[src/rtl/mem_monitor_if.sv]
// Host-link, memory-port and CPU-control signals of the loader/monitor.
// master is the monitor side; slave is the link/memory/CPU side.
interface mem_monitor_if #(
  parameter int addr_width = 9
);
  logic [7:0]            rx_data;
  logic                  rx_valid;
  logic                  rx_ready;
  logic [7:0]            tx_data;
  logic                  tx_valid;
  logic                  tx_ready;
  logic [7:0]            mem_data_out;
  logic [7:0]            mem_data_in;
  logic [addr_width-1:0] mem_raddr;
  logic [addr_width-1:0] mem_waddr;
  logic                  mem_write;
  logic                  mem_sel;
  logic                  cpu_reset;
  logic                  cpu_halt;
  logic [addr_width-1:0] cpu_start_address;
  logic                  cpu_halted;

  modport master (
    input  rx_data, rx_valid, tx_ready, mem_data_out, cpu_halted,
    output rx_ready, tx_data, tx_valid, mem_data_in, mem_raddr, mem_waddr,
           mem_write, mem_sel, cpu_reset, cpu_halt, cpu_start_address
  );

  modport slave (
    output rx_data, rx_valid, tx_ready, mem_data_out, cpu_halted,
    input  rx_ready, tx_data, tx_valid, mem_data_in, mem_raddr, mem_waddr,
           mem_write, mem_sel, cpu_reset, cpu_halt, cpu_start_address
  );
endinterface

[src/rtl/mem_monitor.sv]
// Byte-stream loader/monitor: writes and reads CPU memory while the CPU is
// held in reset, and starts/stops the CPU on host command.
module mem_monitor #(
  parameter int addr_width = 9
) (
  input  logic          clk,
  input  logic          reset_n,
  mem_monitor_if.master bus
);
  typedef enum logic [3:0] {
    S_IDLE, S_AH, S_AL, S_LEN, S_WDATA, S_WSET, S_WSTB,
    S_RADDR, S_RWAIT, S_RSAMP, S_TXW, S_REPLY, S_RUNRST, S_RUN
  } state_t;

  localparam logic [7:0] C_WRITE = 8'h57;
  localparam logic [7:0] C_READ  = 8'h52;
  localparam logic [7:0] C_EXEC  = 8'h58;
  localparam logic [7:0] C_STOP  = 8'h53;
  localparam logic [7:0] C_OK    = 8'h4B;
  localparam logic [7:0] C_HALT  = 8'h48;
  localparam logic [7:0] C_ERR   = 8'h3F;

  state_t                r_state, w_state_next;
  logic [7:0]            r_cmd, w_cmd_next;
  logic [7:0]            r_ah, w_ah_next;
  logic [addr_width-1:0] r_addr, w_addr_next;
  logic [8:0]            r_count, w_count_next;
  logic                  r_run_cnt, w_run_cnt_next;
  logic [7:0]            r_tx_data, w_tx_data_next;
  logic                  r_tx_valid, w_tx_valid_next;
  logic [7:0]            r_mem_data_in, w_mem_data_in_next;
  logic [addr_width-1:0] r_mem_raddr, w_mem_raddr_next;
  logic [addr_width-1:0] r_mem_waddr, w_mem_waddr_next;
  logic                  r_mem_write, w_mem_write_next;
  logic                  r_mem_sel, w_mem_sel_next;
  logic                  r_cpu_reset, w_cpu_reset_next;
  logic                  r_cpu_halt, w_cpu_halt_next;
  logic [addr_width-1:0] r_cpu_start, w_cpu_start_next;
  logic                  r_rx_ready, w_rx_ready_next;

  logic                  w_rx_fire;
  logic                  w_tx_fire;
  logic [addr_width-1:0] w_addr_in;

  assign w_rx_fire = bus.rx_valid & r_rx_ready;
  assign w_tx_fire = r_tx_valid & bus.tx_ready;
  assign w_addr_in = addr_width'({r_ah, bus.rx_data});

  always_ff @(posedge clk or negedge reset_n) begin
    if (!reset_n) begin
      r_state       <= S_IDLE;
      r_cmd         <= 8'h00;
      r_ah          <= 8'h00;
      r_addr        <= '0;
      r_count       <= 9'd0;
      r_run_cnt     <= 1'b0;
      r_tx_data     <= 8'h00;
      r_tx_valid    <= 1'b0;
      r_mem_data_in <= 8'h00;
      r_mem_raddr   <= '0;
      r_mem_waddr   <= '0;
      r_mem_write   <= 1'b0;
      r_mem_sel     <= 1'b1;
      r_cpu_reset   <= 1'b1;
      r_cpu_halt    <= 1'b0;
      r_cpu_start   <= '0;
      r_rx_ready    <= 1'b0;
    end else begin
      r_state       <= w_state_next;
      r_cmd         <= w_cmd_next;
      r_ah          <= w_ah_next;
      r_addr        <= w_addr_next;
      r_count       <= w_count_next;
      r_run_cnt     <= w_run_cnt_next;
      r_tx_data     <= w_tx_data_next;
      r_tx_valid    <= w_tx_valid_next;
      r_mem_data_in <= w_mem_data_in_next;
      r_mem_raddr   <= w_mem_raddr_next;
      r_mem_waddr   <= w_mem_waddr_next;
      r_mem_write   <= w_mem_write_next;
      r_mem_sel     <= w_mem_sel_next;
      r_cpu_reset   <= w_cpu_reset_next;
      r_cpu_halt    <= w_cpu_halt_next;
      r_cpu_start   <= w_cpu_start_next;
      r_rx_ready    <= w_rx_ready_next;
    end
  end

  always_comb begin
    w_state_next       = r_state;
    w_cmd_next         = r_cmd;
    w_ah_next          = r_ah;
    w_addr_next        = r_addr;
    w_count_next       = r_count;
    w_run_cnt_next     = r_run_cnt;
    w_tx_data_next     = r_tx_data;
    w_tx_valid_next    = r_tx_valid;
    w_mem_data_in_next = r_mem_data_in;
    w_mem_raddr_next   = r_mem_raddr;
    w_mem_waddr_next   = r_mem_waddr;
    w_mem_write_next   = 1'b0;
    w_mem_sel_next     = r_mem_sel;
    w_cpu_reset_next   = r_cpu_reset;
    w_cpu_halt_next    = r_cpu_halt;
    w_cpu_start_next   = r_cpu_start;

    case (r_state)
      S_IDLE: begin
        if (w_rx_fire) begin
          w_cmd_next = bus.rx_data;
          if (bus.rx_data == C_WRITE || bus.rx_data == C_READ || bus.rx_data == C_EXEC) begin
            w_state_next = S_AH;
          end else begin
            w_tx_data_next  = C_ERR;
            w_tx_valid_next = 1'b1;
            w_state_next    = S_REPLY;
          end
        end
      end
      S_AH: begin
        if (w_rx_fire) begin
          w_ah_next    = bus.rx_data;
          w_state_next = S_AL;
        end
      end
      S_AL: begin
        if (w_rx_fire) begin
          w_addr_next = w_addr_in;
          if (r_cmd == C_EXEC) begin
            w_cpu_start_next = w_addr_in;
            w_run_cnt_next   = 1'b0;
            w_state_next     = S_RUNRST;
          end else begin
            w_state_next = S_LEN;
          end
        end
      end
      S_LEN: begin
        if (w_rx_fire) begin
          // A zero length byte stands for a full 256-byte block.
          w_count_next = (bus.rx_data == 8'h00) ? 9'd256 : {1'b0, bus.rx_data};
          w_state_next = (r_cmd == C_WRITE) ? S_WDATA : S_RADDR;
        end
      end
      S_WDATA: begin
        if (w_rx_fire) begin
          w_mem_waddr_next   = r_addr;
          w_mem_data_in_next = bus.rx_data;
          w_addr_next        = r_addr + 1'b1;
          w_state_next       = S_WSET;
        end
      end
      S_WSET: begin
        w_mem_write_next = 1'b1;
        w_state_next     = S_WSTB;
      end
      S_WSTB: begin
        w_count_next = r_count - 9'd1;
        if (r_count == 9'd1) begin
          w_tx_data_next  = C_OK;
          w_tx_valid_next = 1'b1;
          w_state_next    = S_REPLY;
        end else begin
          w_state_next = S_WDATA;
        end
      end
      S_RADDR: begin
        w_mem_raddr_next = r_addr;
        w_addr_next      = r_addr + 1'b1;
        w_state_next     = S_RWAIT;
      end
      S_RWAIT: w_state_next = S_RSAMP;
      S_RSAMP: begin
        // Memory data for the address issued two edges ago is valid now.
        w_tx_data_next  = bus.mem_data_out;
        w_tx_valid_next = 1'b1;
        w_state_next    = S_TXW;
      end
      S_TXW: begin
        if (w_tx_fire) begin
          w_tx_valid_next = 1'b0;
          w_count_next    = r_count - 9'd1;
          w_state_next    = (r_count == 9'd1) ? S_IDLE : S_RADDR;
        end
      end
      S_REPLY: begin
        if (w_tx_fire) begin
          w_tx_valid_next = 1'b0;
          w_state_next    = S_IDLE;
        end
      end
      S_RUNRST: begin
        if (r_run_cnt) begin
          w_cpu_reset_next = 1'b0;
          w_mem_sel_next   = 1'b0;
          w_state_next     = S_RUN;
        end else begin
          w_run_cnt_next = 1'b1;
        end
      end
      S_RUN: begin
        // Halted takes priority; a stop byte arriving in the same cycle is dropped.
        if (bus.cpu_halted) begin
          w_cpu_reset_next = 1'b1;
          w_cpu_halt_next  = 1'b0;
          w_mem_sel_next   = 1'b1;
          w_tx_data_next   = C_HALT;
          w_tx_valid_next  = 1'b1;
          w_state_next     = S_REPLY;
        end else if (w_rx_fire && bus.rx_data == C_STOP) begin
          w_cpu_halt_next = 1'b1;
        end
      end
      default: w_state_next = S_IDLE;
    endcase

    w_rx_ready_next = (w_state_next inside {S_IDLE, S_AH, S_AL, S_LEN, S_WDATA, S_RUN});
  end

  assign bus.rx_ready          = r_rx_ready;
  assign bus.tx_data           = r_tx_data;
  assign bus.tx_valid          = r_tx_valid;
  assign bus.mem_data_in       = r_mem_data_in;
  assign bus.mem_raddr         = r_mem_raddr;
  assign bus.mem_waddr         = r_mem_waddr;
  assign bus.mem_write         = r_mem_write;
  assign bus.mem_sel           = r_mem_sel;
  assign bus.cpu_reset         = r_cpu_reset;
  assign bus.cpu_halt          = r_cpu_halt;
  assign bus.cpu_start_address = r_cpu_start;
endmodule

[src/flat_wrapper.sv]
// flat-port wrapper written by rule: the top's interface ports become plain ports
module mem_monitor_flat 
#(
  parameter int addr_width = 9
)
  (clk, reset_n, bus_rx_data, bus_rx_valid, bus_tx_ready, bus_mem_data_out, bus_cpu_halted, bus_rx_ready, bus_tx_data, bus_tx_valid, bus_mem_data_in, bus_mem_raddr, bus_mem_waddr, bus_mem_write, bus_mem_sel, bus_cpu_reset, bus_cpu_halt, bus_cpu_start_address);
  mem_monitor_if #(.addr_width(addr_width)) bus_i ();
  input  logic clk;
  input  logic reset_n;
  input wire logic [$bits(bus_i.rx_data)-1:0] bus_rx_data;
  input wire logic [$bits(bus_i.rx_valid)-1:0] bus_rx_valid;
  input wire logic [$bits(bus_i.tx_ready)-1:0] bus_tx_ready;
  input wire logic [$bits(bus_i.mem_data_out)-1:0] bus_mem_data_out;
  input wire logic [$bits(bus_i.cpu_halted)-1:0] bus_cpu_halted;
  output wire logic [$bits(bus_i.rx_ready)-1:0] bus_rx_ready;
  output wire logic [$bits(bus_i.tx_data)-1:0] bus_tx_data;
  output wire logic [$bits(bus_i.tx_valid)-1:0] bus_tx_valid;
  output wire logic [$bits(bus_i.mem_data_in)-1:0] bus_mem_data_in;
  output wire logic [$bits(bus_i.mem_raddr)-1:0] bus_mem_raddr;
  output wire logic [$bits(bus_i.mem_waddr)-1:0] bus_mem_waddr;
  output wire logic [$bits(bus_i.mem_write)-1:0] bus_mem_write;
  output wire logic [$bits(bus_i.mem_sel)-1:0] bus_mem_sel;
  output wire logic [$bits(bus_i.cpu_reset)-1:0] bus_cpu_reset;
  output wire logic [$bits(bus_i.cpu_halt)-1:0] bus_cpu_halt;
  output wire logic [$bits(bus_i.cpu_start_address)-1:0] bus_cpu_start_address;
  assign bus_i.rx_data = bus_rx_data;
  assign bus_i.rx_valid = bus_rx_valid;
  assign bus_i.tx_ready = bus_tx_ready;
  assign bus_i.mem_data_out = bus_mem_data_out;
  assign bus_i.cpu_halted = bus_cpu_halted;
  assign bus_rx_ready = bus_i.rx_ready;
  assign bus_tx_data = bus_i.tx_data;
  assign bus_tx_valid = bus_i.tx_valid;
  assign bus_mem_data_in = bus_i.mem_data_in;
  assign bus_mem_raddr = bus_i.mem_raddr;
  assign bus_mem_waddr = bus_i.mem_waddr;
  assign bus_mem_write = bus_i.mem_write;
  assign bus_mem_sel = bus_i.mem_sel;
  assign bus_cpu_reset = bus_i.cpu_reset;
  assign bus_cpu_halt = bus_i.cpu_halt;
  assign bus_cpu_start_address = bus_i.cpu_start_address;
  mem_monitor #(.addr_width(addr_width)) u_core (.clk(clk), .reset_n(reset_n), .bus(bus_i));
endmodule
[config.mk]
export PLATFORM = asap7
export DESIGN_NAME = mem_monitor_flat
export DESIGN_NICKNAME = d
export VERILOG_FILES = /design/src/rtl/mem_monitor_if.sv /design/src/rtl/mem_monitor.sv /design/src/flat_wrapper.sv
export SDC_FILE = /design/constraint.sdc
export NUM_CORES = 1
export LEC_CHECK = 0
export CORE_MARGIN = 1
export CORE_UTILIZATION = 45
export CORNER = WC
export CTS_CLUSTER_DIAMETER = 8
export DETAILED_ROUTE_END_ITERATION = 7
export DONT_BUFFER_PORTS = 1
export PLACE_DENSITY = 0.62
export SYNTH_ARGS = -nofsm -noshare
export SYNTH_HDL_FRONTEND = slang
export SYNTH_SLANG_ARGS = --single-unit
[constraint.sdc]
# times in ps, capacitances in fF
create_clock -name clk -period 1250 [get_ports clk]
set_input_delay 250 -clock clk [delete_from_list [all_inputs] [get_ports clk]]
set_output_delay 250 -clock clk [all_outputs]
set_load 1 [all_outputs]
[asap7_excerpts/config.mk]
# From asap7/config.mk (excerpt)
# The design's config.mk overrides what is set with ?=.
export DONT_USE_CELLS          = *x1p*_ASAP7* *xp*_ASAP7*
export DONT_USE_CELLS          += SDF* ICG*
export IO_PLACER_H             ?= M4
export IO_PLACER_V             ?= M5
export MIN_ROUTING_LAYER       ?= M2
export MIN_CLK_ROUTING_LAYER   ?= M4
export MAX_ROUTING_LAYER       ?= M7
[asap7_excerpts/tech.lef]
# From asap7/lef/asap7_tech_1x_201209.lef (excerpt)
LAYER M2
  TYPE ROUTING ;
  DIRECTION HORIZONTAL ;
  WIDTH 0.018 ;
  PITCH 0.045 0.036 ;
END M2
LAYER M3
  TYPE ROUTING ;
  DIRECTION VERTICAL ;
  PITCH 0.036 ;
  WIDTH 0.018 ;
END M3
LAYER M4
  TYPE ROUTING ;
  DIRECTION HORIZONTAL ;
  PITCH 0.048 ;
  WIDTH 0.024 ;
END M4
LAYER M5
  TYPE ROUTING ;
  DIRECTION VERTICAL ;
  PITCH 0.048 ;
  WIDTH 0.024 ;
END M5
LAYER M6
  TYPE ROUTING ;
  DIRECTION HORIZONTAL ;
  PITCH 0.064 ;
  WIDTH 0.032 ;
END M6
LAYER M7
  TYPE ROUTING ;
  DIRECTION VERTICAL ;
  PITCH 0.064 ;
  WIDTH 0.032 ;
  TYPE ROUTING ;
  DIRECTION VERTICAL ;
END M7
# From asap7/lef/asap7sc7p5t_28_R_1x_220121a.lef (excerpt)
SITE asap7sc7p5t
  CLASS CORE ;
  SIZE 0.054 BY 0.270 ;
END asap7sc7p5t
[asap7_excerpts/setRC.tcl]
# From asap7/setRC.tcl (excerpt)
# kohm/um and fF/um, for estimates until the routed wires are extracted.
set_layer_rc -layer M2 -resistance 4.62311E-02 -capacitance 1.84542E-01
set_layer_rc -layer M3 -resistance 3.63251E-02 -capacitance 1.53955E-01
set_layer_rc -layer M4 -resistance 2.03083E-02 -capacitance 1.89434E-01
set_layer_rc -layer M5 -resistance 1.93005E-02 -capacitance 1.71593E-01
set_layer_rc -layer M6 -resistance 1.18619E-02 -capacitance 1.76146E-01
set_layer_rc -layer M7 -resistance 1.25311E-02 -capacitance 1.47030E-01
set_wire_rc -signal -resistance 3.23151E-02 -capacitance 1.73323E-01
set_wire_rc -clock -resistance 5.13971E-02 -capacitance 1.44549E-01
[asap7_excerpts/cells.lib]
/* Excerpt of the cell library that the flow read, with its values unchanged. It holds, for a
   selection of cell families, the type with the most instances after synthesis (run 1). It also
   covers part of the worst setup path after layout (run 1). Delay tables are given for some arcs of
   that path, cut to the rows and columns near its slews and loads. Of an arc's conditions, only
   those that set its delay on the path are kept. Further tables are examples, with their first few
   index points only. Units and nominal conditions, the same in each file, are given once. Other
   cells, attributes and tables are omitted. */
/* asap7/lib/NLDM/asap7sc7p5t_AO_RVT_SS_nldm_211120.lib.gz */
library (asap7sc7p5t_AO_RVT_SS_nldm_211120) {
  delay_model : table_lookup;
  capacitive_load_unit (1,ff);
  leakage_power_unit : "1pW";
  time_unit : "1ps";
  voltage_unit : "1V";
  input_threshold_pct_fall : 50;
  input_threshold_pct_rise : 50;
  nom_temperature : 100;
  nom_voltage : 0.63;
  output_threshold_pct_fall : 50;
  output_threshold_pct_rise : 50;
  slew_lower_threshold_pct_fall : 10;
  slew_lower_threshold_pct_rise : 10;
  slew_upper_threshold_pct_fall : 90;
  slew_upper_threshold_pct_rise : 90;
  operating_conditions (PVT_0P63V_100C) {
    process : 1;
    temperature : 100;
    voltage : 0.63;
  }
  lu_table_template (delay_template_7x7_x1) {
    variable_1 : input_net_transition;
    variable_2 : total_output_net_capacitance;
  }
  cell (AO21x1_ASAP7_75t_R) {
    area : 0.08748;
    leakage_power () {
      value : 1595.57;
    }
    pin (Y) {
      direction : output;
      function : "(A1 * A2) + (B)";
    }
    pin (A1) {
      direction : input;
      capacitance : 0.514506;
    }
    pin (A2) {
      direction : input;
      capacitance : 0.528252;
    }
    pin (B) {
      direction : input;
      capacitance : 0.529141;
    }
  }
  cell (AOI211x1_ASAP7_75t_R) {
    area : 0.17496;
    pin (Y) {
      direction : output;
      function : "(!A1 * !B * !C) + (!A2 * !B * !C)";
      timing () {
        related_pin : "B";
        timing_sense : negative_unate;
        timing_type : combinational;
        when : "(!A1 * A2 * !C)";
        cell_fall (delay_template_7x7_x1) {
          index_1 ("20, 40");
          index_2 ("0.72, 1.44, 2.88");
          values ( \
            "16.5387, 20.1726, 27.2926", \
            "22.6223, 27.4032, 34.9997" \
          );
        }
      }
    }
    pin (A1) {
      direction : input;
      capacitance : 0.760731;
    }
    pin (A2) {
      direction : input;
      capacitance : 0.842862;
    }
    pin (B) {
      direction : input;
      capacitance : 0.820116;
    }
    pin (C) {
      direction : input;
      capacitance : 0.904409;
    }
  }
}
/* asap7/lib/NLDM/asap7sc7p5t_INVBUF_RVT_SS_nldm_220122.lib.gz */
library (asap7sc7p5t_INVBUF_RVT_SS_nldm_211120) {
  cell (INVx1_ASAP7_75t_R) {
    area : 0.04374;
    leakage_power () {
      value : 707.158;
    }
    pin (Y) {
      direction : output;
      function : "!A";
    }
    pin (A) {
      direction : input;
      capacitance : 0.578766;
    }
  }
}
/* asap7/lib/NLDM/asap7sc7p5t_SEQ_RVT_SS_nldm_220123.lib */
library (asap7sc7p5t_SEQ_RVT_SS_nldm_220123) {
  lu_table_template (delay_template_7x7) {
    variable_1 : input_net_transition;
    variable_2 : total_output_net_capacitance;
  }
  power_lut_template (passive_power_template_7x1) {
    variable_1 : input_transition_time;
  }
  cell (DFFASRHQNx1_ASAP7_75t_R) {
    area : 0.37908;
    leakage_power () {
      value : 4004.39;
    }
    pin (QN) {
      direction : output;
      function : "IQN";
      timing () {
        related_pin : "CLK";
        timing_sense : non_unate;
        timing_type : rising_edge;
        cell_fall (delay_template_7x7) {
          index_1 ("20, 40");
          index_2 ("11.52, 23.04, 46.08");
          values ( \
            "162.66, 220.817, 332.963", \
            "169.595, 227.733, 339.94" \
          );
        }
      }
    }
    pin (CLK) {
      direction : input;
      capacitance : 0.433982;
      internal_power () {
        when : "(!D * !RESETN * !SETN * !QN)";
        rise_power (passive_power_template_7x1) {
          index_1 ("5, 10, 20");
          values ( \
            "0.212268, 0.210696, 0.208206" \
          );
        }
      }
    }
    pin (D) {
      direction : input;
      capacitance : 0.527811;
    }
    pin (RESETN) {
      direction : input;
      capacitance : 0.704025;
    }
    pin (SETN) {
      direction : input;
      capacitance : 1.02641;
    }
    ff (IQN,IQNN) {
      clear : "!SETN";
      clocked_on : "CLK";
      next_state : "!D";
      preset : "!RESETN";
    }
  }
}
/* asap7/lib/NLDM/asap7sc7p5t_SIMPLE_RVT_SS_nldm_211120.lib.gz */
library (asap7sc7p5t_SIMPLE_RVT_SS_nldm_211120) {
  lu_table_template (delay_template_7x7_x1) {
    variable_1 : input_net_transition;
    variable_2 : total_output_net_capacitance;
  }
  cell (AND2x2_ASAP7_75t_R) {
    area : 0.08748;
    pin (Y) {
      direction : output;
      function : "(A * B)";
      timing () {
        related_pin : "A";
        timing_sense : positive_unate;
        timing_type : combinational;
        cell_rise (delay_template_7x7_x1) {
          index_1 ("20, 40, 80, 160");
          index_2 ("1.44, 2.88, 5.76");
          values ( \
            "32.3821, 38.0424, 48.0519", \
            "37.2507, 42.8406, 52.8431", \
            "44.7784, 50.621, 60.8046", \
            "55.4536, 61.563, 71.9783" \
          );
        }
      }
    }
    pin (A) {
      direction : input;
      capacitance : 0.447496;
    }
    pin (B) {
      direction : input;
      capacitance : 0.490388;
    }
  }
  cell (OR4x1_ASAP7_75t_R) {
    area : 0.10206;
    pin (Y) {
      direction : output;
      function : "(A) + (B) + (C) + (D)";
      timing () {
        related_pin : "B";
        timing_sense : positive_unate;
        timing_type : combinational;
        cell_rise (delay_template_7x7_x1) {
          index_1 ("80, 160, 320");
          index_2 ("0.72, 1.44, 2.88, 5.76");
          values ( \
            "39.4617, 44.4662, 53.9422, 72.6736", \
            "50.1091, 55.348, 64.8608, 83.493", \
            "63.4238, 69.2482, 79.0631, 97.48" \
          );
        }
      }
    }
    pin (A) {
      direction : input;
      capacitance : 0.553988;
    }
    pin (B) {
      direction : input;
      capacitance : 0.50988;
    }
    pin (C) {
      direction : input;
      capacitance : 0.505853;
    }
    pin (D) {
      direction : input;
      capacitance : 0.524946;
    }
  }
}
---- The excerpt's cells in the synthesized netlist (run 1) ----
instances and area
  cell type                      count  area (um^2)
  DFFASRHQNx1                    80     30.326
  INVx1                          74     3.237
  AO21x1                         57     4.986
  AND2x2                         26     2.274
  OR4x1                          12     1.225
  AOI211x1                       2      0.350
  types not in the excerpt (31)  232    23.357
  all cells                      483    65.756

---- Worst setup path after layout (run 1), arc by arc ----
With extracted wires. A load is pins plus wire; the timer also models wire resistance, so a delay can differ from the table's value at that load.
start of the path
  path kind ............................... reg-to-reg
  clock arrival at the launching flip-flop .. 93.9 ps
arcs
  cell type    timing arc  edges       input wire delay (ps)  input slew (ps)  fanout  output load (fF)  cell delay (ps)
  DFFASRHQNx1  CLK->QN     rise->fall  0.0                    36.8             17      12.77             173.9
  INVx2        A->Y        fall->rise  2.0                    158.1            7       4.61              57.5
  AND2x2       A->Y        rise->rise  0.2                    76.3             2       1.33              43.6
  AND3x1       C->Y        rise->rise  0.1                    23.4             19      16.35             136.6
  OR4x1        B->Y        rise->rise  1.1                    254.9            2       1.49              63.9
  AOI211x1     B->Y        rise->fall  0.1                    31.0             1       0.58              19.1
  OR5x1        E->Y        fall->fall  0.0                    33.1             1       0.93              77.8
  AOI22x1      B1->Y       fall->rise  0.1                    28.0             1       0.59              23.2
at the end point
  data arrival time ....................... 693.0 ps
  data required time ...................... 1314.4 ps
  slack ................................... 621.4 ps

==> metrics.cfg, run 1 <==
[clock_network]
worst_skew_pair.late_latency_ps = 94
number_of_setup_buffers_added_after_cts = 0
hold_buffers = 0
cts_made_buffers = 9
ctsRootBufferMaster = BUFx4_ASAP7_75t_R
cts_max_level = 3
cts-resized-gates = 0
max-clock-path-buffers = 2
cts.clk_slew.worst_paths_ps = 37
clkSinkCount = 80
tritoncts = built

[timing]
skew_ps = 6.70
finalHoldViolCount = 0
final-setup-viol-count = 0
max_slew_margin = 0.201
tns_ps = 0
f_max_mhz = 1590
tightest_slew_ps = 256
rsz0062_at_grt = false
final.period_utilization = 0.503
period_needed_ps = 629
final-max-slew-violation-count = 0

[drt]
route.layer.m2.wl_um = 534
routed-wl-m3_um = 610
route.m4.wl_um = 141
detail_route.wl_per_cell_um = 2.11
drt_drc_violations_left = 0
vias_per_cell = 7.25
detail_route.first_pass.iterations = 4
drt_first_iter_violations = 111
vias_post_dr = 4617
route.final.wire_length_um = 1340
route.antenna.remaining_nets = 0

[logic_synthesis]
yosys_register_bits = 80
seq_area_frac_synth = 0.461
synth_simple_gate_area_share = 0.204
synth.avg_cell_area_sq_um = 0.136
synth-main-ff-cell = DFFASRHQNx1_ASAP7_75t_R
synthesized_instance_count = 483
synthesis.area_sq_um = 65.8
ys_top_cells_by_count = 80 x DFFASRHQNx1_ASAP7_75t_R, 74 x INVx1_ASAP7_75t_R, 57 x AO21x1_ASAP7_75t_R, 40 x OA21x2_ASAP7_75t_R, 37 x NAND2x1_ASAP7_75t_R
yosys.cell_count.top_type = DFFASRHQNx1_ASAP7_75t_R
yosysWarnings = 1
post_synth_num_cell_types = 37
synth_largest_area_cell = DFFASRHQNx1_ASAP7_75t_R
yosysTopAreaCellShare = 0.461
synth_compound_area_frac = 0.239
yosys.area_share.xor_xnor = 0.00244
synthTopCellsByArea = DFFASRHQNx1_ASAP7_75t_R 46%, AO21x1_ASAP7_75t_R 7.6%, OA21x2_ASAP7_75t_R 6.2%
synth_comb_area_leader = compound AO/OA/AOI/OAI gates
ys_async_sr_fraction = 1.00
post_synth_fa_ha_maj_area_fraction = 0

[floorplanning]
initial_core_util = 0.460
core_region_area_sq_um = 143
num_rows = 44
ioPinCount = 70
vert_die_dim_um = 14.1
floorplan.die_area_sq_um = 198
chipWidth_um = 14.1

[finish]
fillerInstances = 766
fin_nets = 565
ratio_of_cells_with_drive_above_1_in_the_final_layout = 0.195
diodes = 0
instances_no_fill = 637
layout-area-overhead-vs-synth_pct = 8.27

[global_routing]
grt.m3_usage = 0.155
m2_usage = 0.205
grt_max_degree = 81
grt_use_total = 0.0841
m4_usage = 0.0257
globalRouteOverflowTotal = 0
grt_first_pass_wirelength_um = 2090
vias_in_the_first_global_route = 4009
busiest_layer = M2

[critical_path]
worst_setup_path_end_kind = flip-flop
slowest_stage = DFFASRHQNx1_ASAP7_75t_R
worst_setup_path_category = reg2reg
largest_driver_fanout_on_the_critical_path = 19
path_cells = INVx2 > AND2x2 > AND3x1 > OR4x1 > AOI211x1 > OR5x1 > AOI22x1
slowest_delay_ps = 174
cp_data_required_time_ps = 1314
cp-start-kind = flip-flop
worstPathArrival_ps = 693

[placed_design]
buffer_ports.inserted = 0
dpl.hpwl_um = 972
numPlacedInstances = 621
globalplace.congestion = 0.553

[run_status]
run_status = completed

[power]
power_frac_clock = 0.147
static-leakage-power_nw = 636
pwr-share-seq = 0.437
power_frac_comb = 0.416
ir_worst_vdd_mv = 0.794
swShare = 0.382
power.density_nw_per_um2 = 3760
cellInternalPower_w = 0.000165
netSwitchingPower_w = 0.000102

[worst_hold_path]
hold_path.class = reg2reg

[run]
drv_cap = 0

[sequential cells by signal (all words and copies together), names as in the netlist, 4 cells and up]
| name | count |
|---|---|
| u_core.r_cmd | 8 |
| u_core.r_addr | 9 |
| u_core.bus.mem_waddr | 9 |
| u_core.bus.cpu_start_address | 9 |
| u_core.r_count | 9 |
| u_core.bus.mem_raddr | 9 |
| u_core.r_state | 4 |
| u_core.bus.tx_data | 8 |
| u_core.bus.mem_data_in | 8 |
[cell type report]
| cell class | count | area, sq um | area share |
|---|---|---|---|
| Clock buffer | 13 | 1.57 | 0.0221 |
| Tap cell | 88 | 2.57 | 0.0360 |
| Tie cell | 80 | 3.50 | 0.0492 |
| Inverter | 78 | 3.48 | 0.0489 |
| Clock inverter | 3 | 0.262 | 0.00369 |
| Multi-Input combinational cell | 293 | 29.3 | 0.412 |
| Sequential cell | 80 | 30.3 | 0.426 |
| Timing Repair Buffer | 2 | 0.146 | 0.00205 |
[worst paths after layout]
check | slack (ps) | depth (start not counted) | from | end
setup reg to reg | 621 | 7 | u_core.r_state[1]$_DFF_PN0_ | u_core.bus.rx_ready$_DFF_PN0_
hold / removal | 85 | 1 | u_core.r_run_cnt$_DFFE_PN0P_ | u_core.r_run_cnt$_DFFE_PN0P_
hold reg to reg | 85 | 1 | u_core.r_run_cnt$_DFFE_PN0P_ | u_core.r_run_cnt$_DFFE_PN0P_
setup / recovery | 621 | 7 | u_core.r_state[1]$_DFF_PN0_ | u_core.bus.rx_ready$_DFF_PN0_
max in group asynchronous | 1067 | 0 | reset_n | u_core.bus.mem_sel$_DFFE_PN1P_
min in group asynchronous | 120 | 0 | reset_n | u_core.bus.mem_waddr[1]$_DFFE_PN0P_
[routing by layer]
layer | up-vias | share of wire
M1 | 1663 | -
M2 | 2616 | 0.40
M3 | 285 | 0.45
M4 | 53 | 0.11
M5 | 0 | 0.040
M6 | 0 | 0
M7 | - | 0
[cell families after synthesis]
logic type | count (synthesis)
XOR/XNOR | 1
flip-flops | 80
buffers and inverters | 109
AND/OR/NAND/NOR | 146
other | 1
AO/OA/AOI/OAI | 146
[layout by cell type (no fill, tap or decap), types with 13 or more instances in the layout]
master                   Yosys  layout
AND2x2_ASAP7_75t_R          26      26
AND3x1_ASAP7_75t_R          13      13
AO21x1_ASAP7_75t_R          57      57
DFFASRHQNx1_ASAP7_75t_R     80      80
INVx1_ASAP7_75t_R           74      74
NAND2x1_ASAP7_75t_R         37      37
NOR2x1_ASAP7_75t_R          19      19
OA21x2_ASAP7_75t_R          40      40
OR3x1_ASAP7_75t_R           13      13
TIEHIx1_ASAP7_75t_R          1      80
[power by group through the flow]
stage	Combinational [W]	Sequential, W	Clock (W)
floorplan	0.000113	0.000110	0
global placement	0.000110	0.000119	0
detailed placement	0.000111	0.000119	0
CTS	0.000112	0.000117	0.0000401
global route	0.000118	0.000119	0.0000425
finish	0.000112	0.000117	0.0000395
[critical path: cells and delay by family (launching register included)]
kind | cells | cell delay [ps]
AO/OA/AOI/OAI | 2 | 42
flip-flops | 1 | 174
buffers and inverters | 1 | 58
AND/OR/NAND/NOR | 4 | 322
[per-stage QoR]
step | utilization | power (W) | worst slack (ps) | area (sq um) | hold slack (ps)
2_1_floorplan | - | 0.000222 | 659 | 69.2 | 78.8
3_3_place_gp | 0.485 | 0.000229 | 620 | 69.4 | 86.4
3_5_place_dp | 0.485 | 0.000230 | 615 | 69.4 | 84.8
4_1_cts | 0.498 | 0.000269 | 622 | 71.2 | 84.0
5_1_grt | 0.498 | 0.000279 | 592 | 71.2 | 88.6
6_report | 0.498 | 0.000268 | 621 | 71.2 | 85.1
Note: power is estimated with default switching activity, not from simulation.
==> run 2, diff against run 1 <==
Settings changed: ABC_AREA set to 1.
Clock period 1250 ps to 610 ps, I/O delays scaled along.
==> run 2 against run 1 <==
Synthesized cell count grew 14%. First-iteration DRC count shrank 14%. Global-route usage shrank 0.21 points. Hold slack lost 58 ps. Critical path depth grew 2. Setup slack lost 590 ps. Power grew 130%. Largest cell class is now multi-input combinational cells. Clock power grew 98%. Register-to-register slack lost 590 ps. Critical endpoint is now u_core.r_addr[0]$_DFFE_PN0P_. Via count grew 2.0%.
==> metrics.cfg, run 2 <==
[run_status]
run_status = completed

[placed_design]
dpl.hpwl_um = 1070  ; +10%
buffer_ports.inserted = 0  ; unchanged
globalplace.congestion = 0.543  ; -1.7%

[critical_path]
largest_driver_fanout_on_the_critical_path = 10  ; -9
worst_setup_path_category = reg2reg
cp-start-kind = flip-flop
worstPathArrival_ps = 640  ; -53 ps
cp_data_required_time_ps = 676  ; -638 ps
worst_setup_path_end_kind = flip-flop

[clock_network]
clkSinkCount = 80  ; unchanged
hold_buffers = 1  ; +1
max-clock-path-buffers = 2  ; unchanged
cts.clk_slew.worst_paths_ps = 39  ; +2 ps
ctsRootBufferMaster = BUFx4_ASAP7_75t_R
cts_max_level = 3  ; unchanged
cts_made_buffers = 9  ; unchanged
worst_skew_pair.late_latency_ps = 94  ; about the same
tritoncts = built
number_of_setup_buffers_added_after_cts = 0  ; unchanged

[run]
drv_cap = 0  ; unchanged

[worst_hold_path]
hold_path.class = in2reg

[logic_synthesis]
post_synth_num_cell_types = 38  ; +2.7%
yosys.area_share.xor_xnor = 0  ; -0.00244
synth_largest_area_cell = DFFASRHQNx1_ASAP7_75t_R
synth_simple_gate_area_share = 0.270  ; +0.0656
post_synth_fa_ha_maj_area_fraction = 0  ; unchanged
synth_compound_area_frac = 0.207  ; -0.0326
synthesized_instance_count = 550  ; +14%
synth-main-ff-cell = DFFASRHQNx1_ASAP7_75t_R
yosys.cell_count.top_type = INVx1_ASAP7_75t_R
seq_area_frac_synth = 0.423  ; -0.0386
synth_comb_area_leader = simple AND/OR/NAND/NOR gates
yosysWarnings = 1  ; unchanged
synth.avg_cell_area_sq_um = 0.130  ; -4.2%
ys_top_cells_by_count = 103 x INVx1_ASAP7_75t_R, 80 x DFFASRHQNx1_ASAP7_75t_R, 78 x NOR2x1_ASAP7_75t_R, 61 x AO21x1_ASAP7_75t_R, 48 x NAND2x1_ASAP7_75t_R
yosys_register_bits = 80  ; unchanged
synthesis.area_sq_um = 71.8  ; +9.1%
synthTopCellsByArea = DFFASRHQNx1_ASAP7_75t_R 42%, NOR2x1_ASAP7_75t_R 9.5%, AO21x1_ASAP7_75t_R 7.4%
yosysTopAreaCellShare = 0.423  ; -0.0386
ys_async_sr_fraction = 1.00  ; unchanged

[floorplanning]
core_region_area_sq_um = 156  ; +9.2%
initial_core_util = 0.459  ; about the same
chipWidth_um = 14.6  ; +3.8%
vert_die_dim_um = 14.6  ; +3.8%
floorplan.die_area_sq_um = 214  ; +7.8%
num_rows = 46  ; +4.5%
ioPinCount = 70  ; unchanged

[timing]
f_max_mhz = 1740  ; +9.6%
tightest_slew_ps = 194  ; -62.2 ps
rsz0062_at_grt = false
skew_ps = 6.32  ; -0.384 ps
tns_ps = 0  ; unchanged
finalHoldViolCount = 0  ; unchanged
final-setup-viol-count = 0  ; unchanged
final-max-slew-violation-count = 0  ; unchanged
final.period_utilization = 0.940  ; +0.437
max_slew_margin = 0.395  ; +0.194
period_needed_ps = 574  ; -55.0 ps

[drt]
vias_post_dr = 4711  ; +2.0%
route.final.wire_length_um = 1390  ; +3.7%
vias_per_cell = 6.49  ; -10%
drt_drc_violations_left = 0  ; unchanged
drt_first_iter_violations = 95  ; -14%
route.antenna.remaining_nets = 0  ; unchanged
detail_route.wl_per_cell_um = 1.92  ; -9.0%
detail_route.first_pass.iterations = 4  ; unchanged

[power]
swShare = 0.441  ; +0.0593
power_frac_clock = 0.129  ; -0.018
ir_worst_vdd_mv = 1.99  ; +150%
netSwitchingPower_w = 0.000267  ; +160%
cellInternalPower_w = 0.000338  ; +100%
power.density_nw_per_um2 = 7730  ; +110%
pwr-share-seq = 0.385  ; -0.052
static-leakage-power_nw = 695  ; +9.4%
power_frac_comb = 0.485  ; +0.069

[finish]
diodes = 0  ; unchanged
multiInputGateArea_sq_um = 34.2  ; +17%
fillerInstances = 834  ; +8.9%
layout-area-overhead-vs-synth_pct = 9.18
seqCellArea_sq_um = 30.3  ; unchanged
fin_nets = 650  ; +15%
utilization = 0.501  ; +0.00374
commonest_non_fill_non_tap_cell_in_the_layout = INVx1_ASAP7_75t_R
final_cell_mix = 103 x INVx1_ASAP7_75t_R, 80 x DFFASRHQNx1_ASAP7_75t_R, 80 x TIEHIx1_ASAP7_75t_R
ratio_of_cells_with_drive_above_1_in_the_final_layout = 0.134  ; -0.0608

[global_routing]
grt_first_pass_wirelength_um = 2210  ; +6.0%
vias_in_the_first_global_route = 4359  ; +8.7%
globalRouteOverflowTotal = 0  ; unchanged
grt_use_total = 0.0820  ; -0.00213
grt_max_degree = 81  ; unchanged

## run 2: cell count changes after synthesis, moves of 7 or more
cell and change:
NOR2x2_ASAP7_75t_R +7, OR3x1_ASAP7_75t_R -7, INVx1_ASAP7_75t_R +29, NAND2x1_ASAP7_75t_R +11, OAI21x1_ASAP7_75t_R +18, NAND3x1_ASAP7_75t_R +8
AND4x1_ASAP7_75t_R -8, AOI21x1_ASAP7_75t_R +15, OR4x1_ASAP7_75t_R -11, OA21x2_ASAP7_75t_R -22, BUFx2_ASAP7_75t_R -12, NAND2x2_ASAP7_75t_R +9
AND2x2_ASAP7_75t_R -12, NOR2x1_ASAP7_75t_R +59
## run 2: power groups by stage
stage / Combinational (W) / Clock, W / Sequential [W]
floorplan: 0.000279 / 0 / 0.000226
global placement: 0.000290 / 0 / 0.000237
detailed placement: 0.000292 / 0 / 0.000237
CTS: 0.000296 / 0.0000798 / 0.000234
global route: 0.000311 / 0.0000834 / 0.000237
finish: 0.000294 / 0.0000782 / 0.000233
## run 2: kinds of logic (layout without fill, tap and decap cells)
| group | count (synthesis) | count (layout) |
|---|---|---|
| buffers and inverters | 130 | 135 |
| other | 1 | 80 |
| DFF | 80 | 80 |
| and+or+nand+nor | 198 | 198 |
| AOI/OAI and AO/OA | 141 | 141 |
## run 2: path summary, 6_finish.rpt
path | from | end | slack (ps) | cells after the start
max in group asynchronous | reset_n | u_core.bus.mem_sel$_DFFE_PN1P_ | 479 | 1
min reg2reg | u_core.bus.tx_data[6]$_DFFE_PN0P_ | u_core.bus.tx_data[6]$_DFFE_PN0P_ | 81 | 1
min in group asynchronous | reset_n | u_core.bus.tx_data[6]$_DFFE_PN0P_ | 41 | 1
max reg2reg | u_core.r_state[2]$_DFF_PN0_ | u_core.r_addr[0]$_DFFE_PN0P_ | 36 | 9
min | bus_rx_data[5] | u_core.bus.mem_data_in[5]$_DFFE_PN0P_ | 27 | 1
max | u_core.r_state[2]$_DFF_PN0_ | u_core.r_addr[0]$_DFFE_PN0P_ | 36 | 9
## run 2: routing by layer
metal  track usage  wire [um]  part of all wire
M7               0          0                 0
M6               0          0                 0
M5          0.0268         55             0.040
M4          0.0244        125             0.090
M3           0.158        647              0.47
M2           0.193        564              0.41
## run 2: final cells by class
cell class | instances | area share
clock buffers | 13 | 0.0184
clock inverters | 3 | 0.00372
inverters | 114 | 0.0694
multi-input cells | 339 | 0.437
flip-flops and latches | 80 | 0.387
well taps | 92 | 0.0342
tie cells | 80 | 0.0447
repair buffers | 5 | 0.00595
## run 2: stage by stage
| stage | power (W) | setup slack, ps | area [sq um] | hold WS (ps) | instances |
|---|---|---|---|---|---|
| floorplan | 0.000505 | 129 | 75.2 | 78.8 | 629 |
| global placement | 0.000527 | 50.4 | 76.4 | 82.0 | 709 |
| detailed placement | 0.000529 | 42.0 | 76.4 | 82.5 | 709 |
| CTS | 0.000609 | 33.8 | 78.4 | 23.6 | 726 |
| global route | 0.000632 | 14.7 | 78.4 | 16.9 | 726 |
| finish | 0.000606 | 36.4 | 78.4 | 27.3 | 726 |
## run 2: worst max-delay path, stage by stage (launching register included)
cell	delay, ps
DFFASRHQNx1_ASAP7_75t_R	160
NOR2x2_ASAP7_75t_R	70
NAND2x2_ASAP7_75t_R	42
NOR2x2_ASAP7_75t_R	26
INVx3_ASAP7_75t_R	29
AND3x1_ASAP7_75t_R	100
INVx8_ASAP7_75t_R	32
NAND2x2_ASAP7_75t_R	25
AO21x1_ASAP7_75t_R	27
OA21x2_ASAP7_75t_R	32
==> run 3, diff against run 2 <==
Settings changed: ABC_AREA 1 to not set.
Clock period 610 ps to 580 ps, I/O delays scaled along.
==> run 3 against run 2 <==
Global-route usage rose by 0.27 points. Hold slack worse by 8.3 ps. Non-clock buffer count rose by 11. Clock power up 12%. Die area is 7.2% lower. Fmax increased by 8.2%. Setup slack better by 14 ps. Register-to-register slack gained 14 ps. Critical path type unchanged. Largest cell class is now registers. Largest power group unchanged.
==> metrics.cfg, run 3 (same netlist as run 1, synthesis figures left out) <==
[clock_network]
ctsRootBufferMaster = BUFx4_ASAP7_75t_R
hold_buffers = 1  ; unchanged
number_of_setup_buffers_added_after_cts = 0  ; unchanged
cts.clk_slew.worst_paths_ps = 37  ; -2 ps
max-clock-path-buffers = 2  ; unchanged
tritoncts = built
clkSinkCount = 80  ; unchanged
worst_skew_pair.late_latency_ps = 95  ; about the same
cts_max_level = 3  ; unchanged
cts_made_buffers = 9  ; unchanged

[floorplanning]
core_region_area_sq_um = 143  ; -8.5%
chipWidth_um = 14.1  ; -3.7%
floorplan.die_area_sq_um = 198  ; -7.2%
initial_core_util = 0.460  ; about the same
ioPinCount = 70  ; unchanged
vert_die_dim_um = 14.1  ; -3.7%
num_rows = 44  ; -4.3%

[placed_design]
dpl.hpwl_um = 986  ; -7.8%
buffer_ports.inserted = 0  ; unchanged
globalplace.congestion = 0.564  ; +3.8%

[drt]
detail_route.wl_per_cell_um = 2.07  ; +8.1%
vias_post_dr = 4608  ; -2.2%
route.antenna.remaining_nets = 0  ; unchanged
vias_per_cell = 7.08  ; +9.1%
route.final.wire_length_um = 1350  ; -3.1%
detail_route.first_pass.iterations = 3  ; -1
drt_drc_violations_left = 0  ; unchanged
drt_first_iter_violations = 143  ; +51%

[global_routing]
m2_usage = 0.201  ; +0.00754
busiest_layer = M2
grt_max_degree = 81  ; unchanged
vias_in_the_first_global_route = 4071  ; -6.6%
grt.m3_usage = 0.159  ; +0.000892
m4_usage = 0.0316  ; +0.00719
globalRouteOverflowTotal = 0  ; unchanged
grt_use_total = 0.0846  ; +0.00266
grt_first_pass_wirelength_um = 2100  ; -4.8%

[power]
static-leakage-power_nw = 659  ; -5.3%
power_frac_clock = 0.150  ; +0.021
cellInternalPower_w = 0.000362  ; +7.2%
power.density_nw_per_um2 = 8110  ; +4.9%
swShare = 0.382  ; -0.0586
power_frac_comb = 0.436  ; -0.049
netSwitchingPower_w = 0.000224  ; -16%
ir_worst_vdd_mv = 1.67  ; -16%
pwr-share-seq = 0.414  ; +0.029

[timing]
max_slew_margin = 0.448  ; +0.0530
fin_hold_ws_ps = 19.0  ; -8.34 ps
finalHoldViolCount = 0  ; unchanged
final-max-slew-violation-count = 0  ; unchanged
rsz0062_at_grt = false
period_needed_ps = 530  ; -43.7 ps
tns_ps = 0  ; unchanged
final-setup-viol-count = 0  ; unchanged
skew_ps = 7.32  ; +0.998 ps
final.period_utilization = 0.914  ; -0.0266
f_max_mhz = 1890  ; +8.2%
tightest_slew_ps = 177  ; -17.0 ps

[critical_path]
worst_setup_path_end_kind = flip-flop
cp-start-kind = flip-flop
worst_setup_path_category = reg2reg
cp_data_required_time_ps = 649  ; -28 ps
largest_driver_fanout_on_the_critical_path = 10  ; unchanged
regToRegSetupSlack_ps = 50  ; +14 ps
worstPathArrival_ps = 599  ; -41 ps

[worst_hold_path]
hold_path.class = in2reg

[run]
drv_cap = 0  ; unchanged

[finish]
fin_nets = 579  ; -11%
final_cell_mix = 80 x DFFASRHQNx1_ASAP7_75t_R, 80 x TIEHIx1_ASAP7_75t_R, 74 x INVx1_ASAP7_75t_R
diodes = 0  ; unchanged
ratio_of_cells_with_drive_above_1_in_the_final_layout = 0.215  ; +0.0809
layout-area-overhead-vs-synth_pct = 10.1

[run_status]
run_status = completed

## run 3: power by group through the flow
stage / sequential (W) / combinational (W) / clock, W
after floorplan: 0.000236 / 0.000242 / 0
after global routing: 0.000247 / 0.000271 / 0.0000939
after global placement: 0.000247 / 0.000251 / 0
after detailed placement: 0.000247 / 0.000253 / 0
after CTS: 0.000243 / 0.000257 / 0.0000894
final: 0.000243 / 0.000256 / 0.0000878
## run 3: stage by stage
stage          power [W]  cell area [sq um]  instances  setup WS (ps)   util
4_1_cts         0.000589               72.3        650           51.1  0.506
3_3_place_gp    0.000498               70.2        633           56.4  0.491
5_1_grt         0.000611               72.4        651           37.3  0.506
2_1_floorplan   0.000479               69.2        562           99.4      -
3_5_place_dp    0.000500               70.2        633           52.8  0.491
6_report        0.000587               72.4        651           50.0  0.506
## run 3: worst max-delay path, cell delays in order (launching register included)
cell and delay, ps:
DFFASRHQNx1_ASAP7_75t_R 147, BUFx2_ASAP7_75t_R 67, OA211x2_ASAP7_75t_R 64, OAI21x1_ASAP7_75t_R 19, AND5x1_ASAP7_75t_R 72, AOI211x1_ASAP7_75t_R 32
OR5x1_ASAP7_75t_R 78, AOI22x1_ASAP7_75t_R 23
## run 3: area by class of cell
| class | count | area (sq um) |
|---|---|---|
| tie cells | 80 | 3.50 |
| inverters | 78 | 3.48 |
| clock inverters | 3 | 0.262 |
| flip-flops and latches | 80 | 30.3 |
| well taps | 88 | 2.57 |
| clock buffers | 13 | 1.65 |
| repair buffers | 16 | 1.28 |
| fillers | 773 | 70.7 |
| multi-input cells | 293 | 29.3 |
## run 3: per-layer routing
layer / part of all wire / wire [um]
M5: 0.037 / 50
M6: 0 / 0
M7: 0 / 0
M2: 0.38 / 518
M3: 0.47 / 637
M4: 0.10 / 141
## run 3: path summary, 6_finish.rpt
kind	from	end	cells past startpoint
hold / removal	bus_mem_data_out[3]	u_core.bus.tx_data[3]$_DFFE_PN0P_	2
setup reg to reg	u_core.r_state[2]$_DFF_PN0_	u_core.bus.rx_ready$_DFF_PN0_	7
hold reg to reg	u_core.r_run_cnt$_DFFE_PN0P_	u_core.r_run_cnt$_DFFE_PN0P_	1
min in group asynchronous	reset_n	u_core.bus.mem_waddr[0]$_DFFE_PN0P_	1
setup / recovery	u_core.r_state[2]$_DFF_PN0_	u_core.bus.rx_ready$_DFF_PN0_	7
max in group asynchronous	reset_n	u_core.bus.mem_sel$_DFFE_PN1P_	1
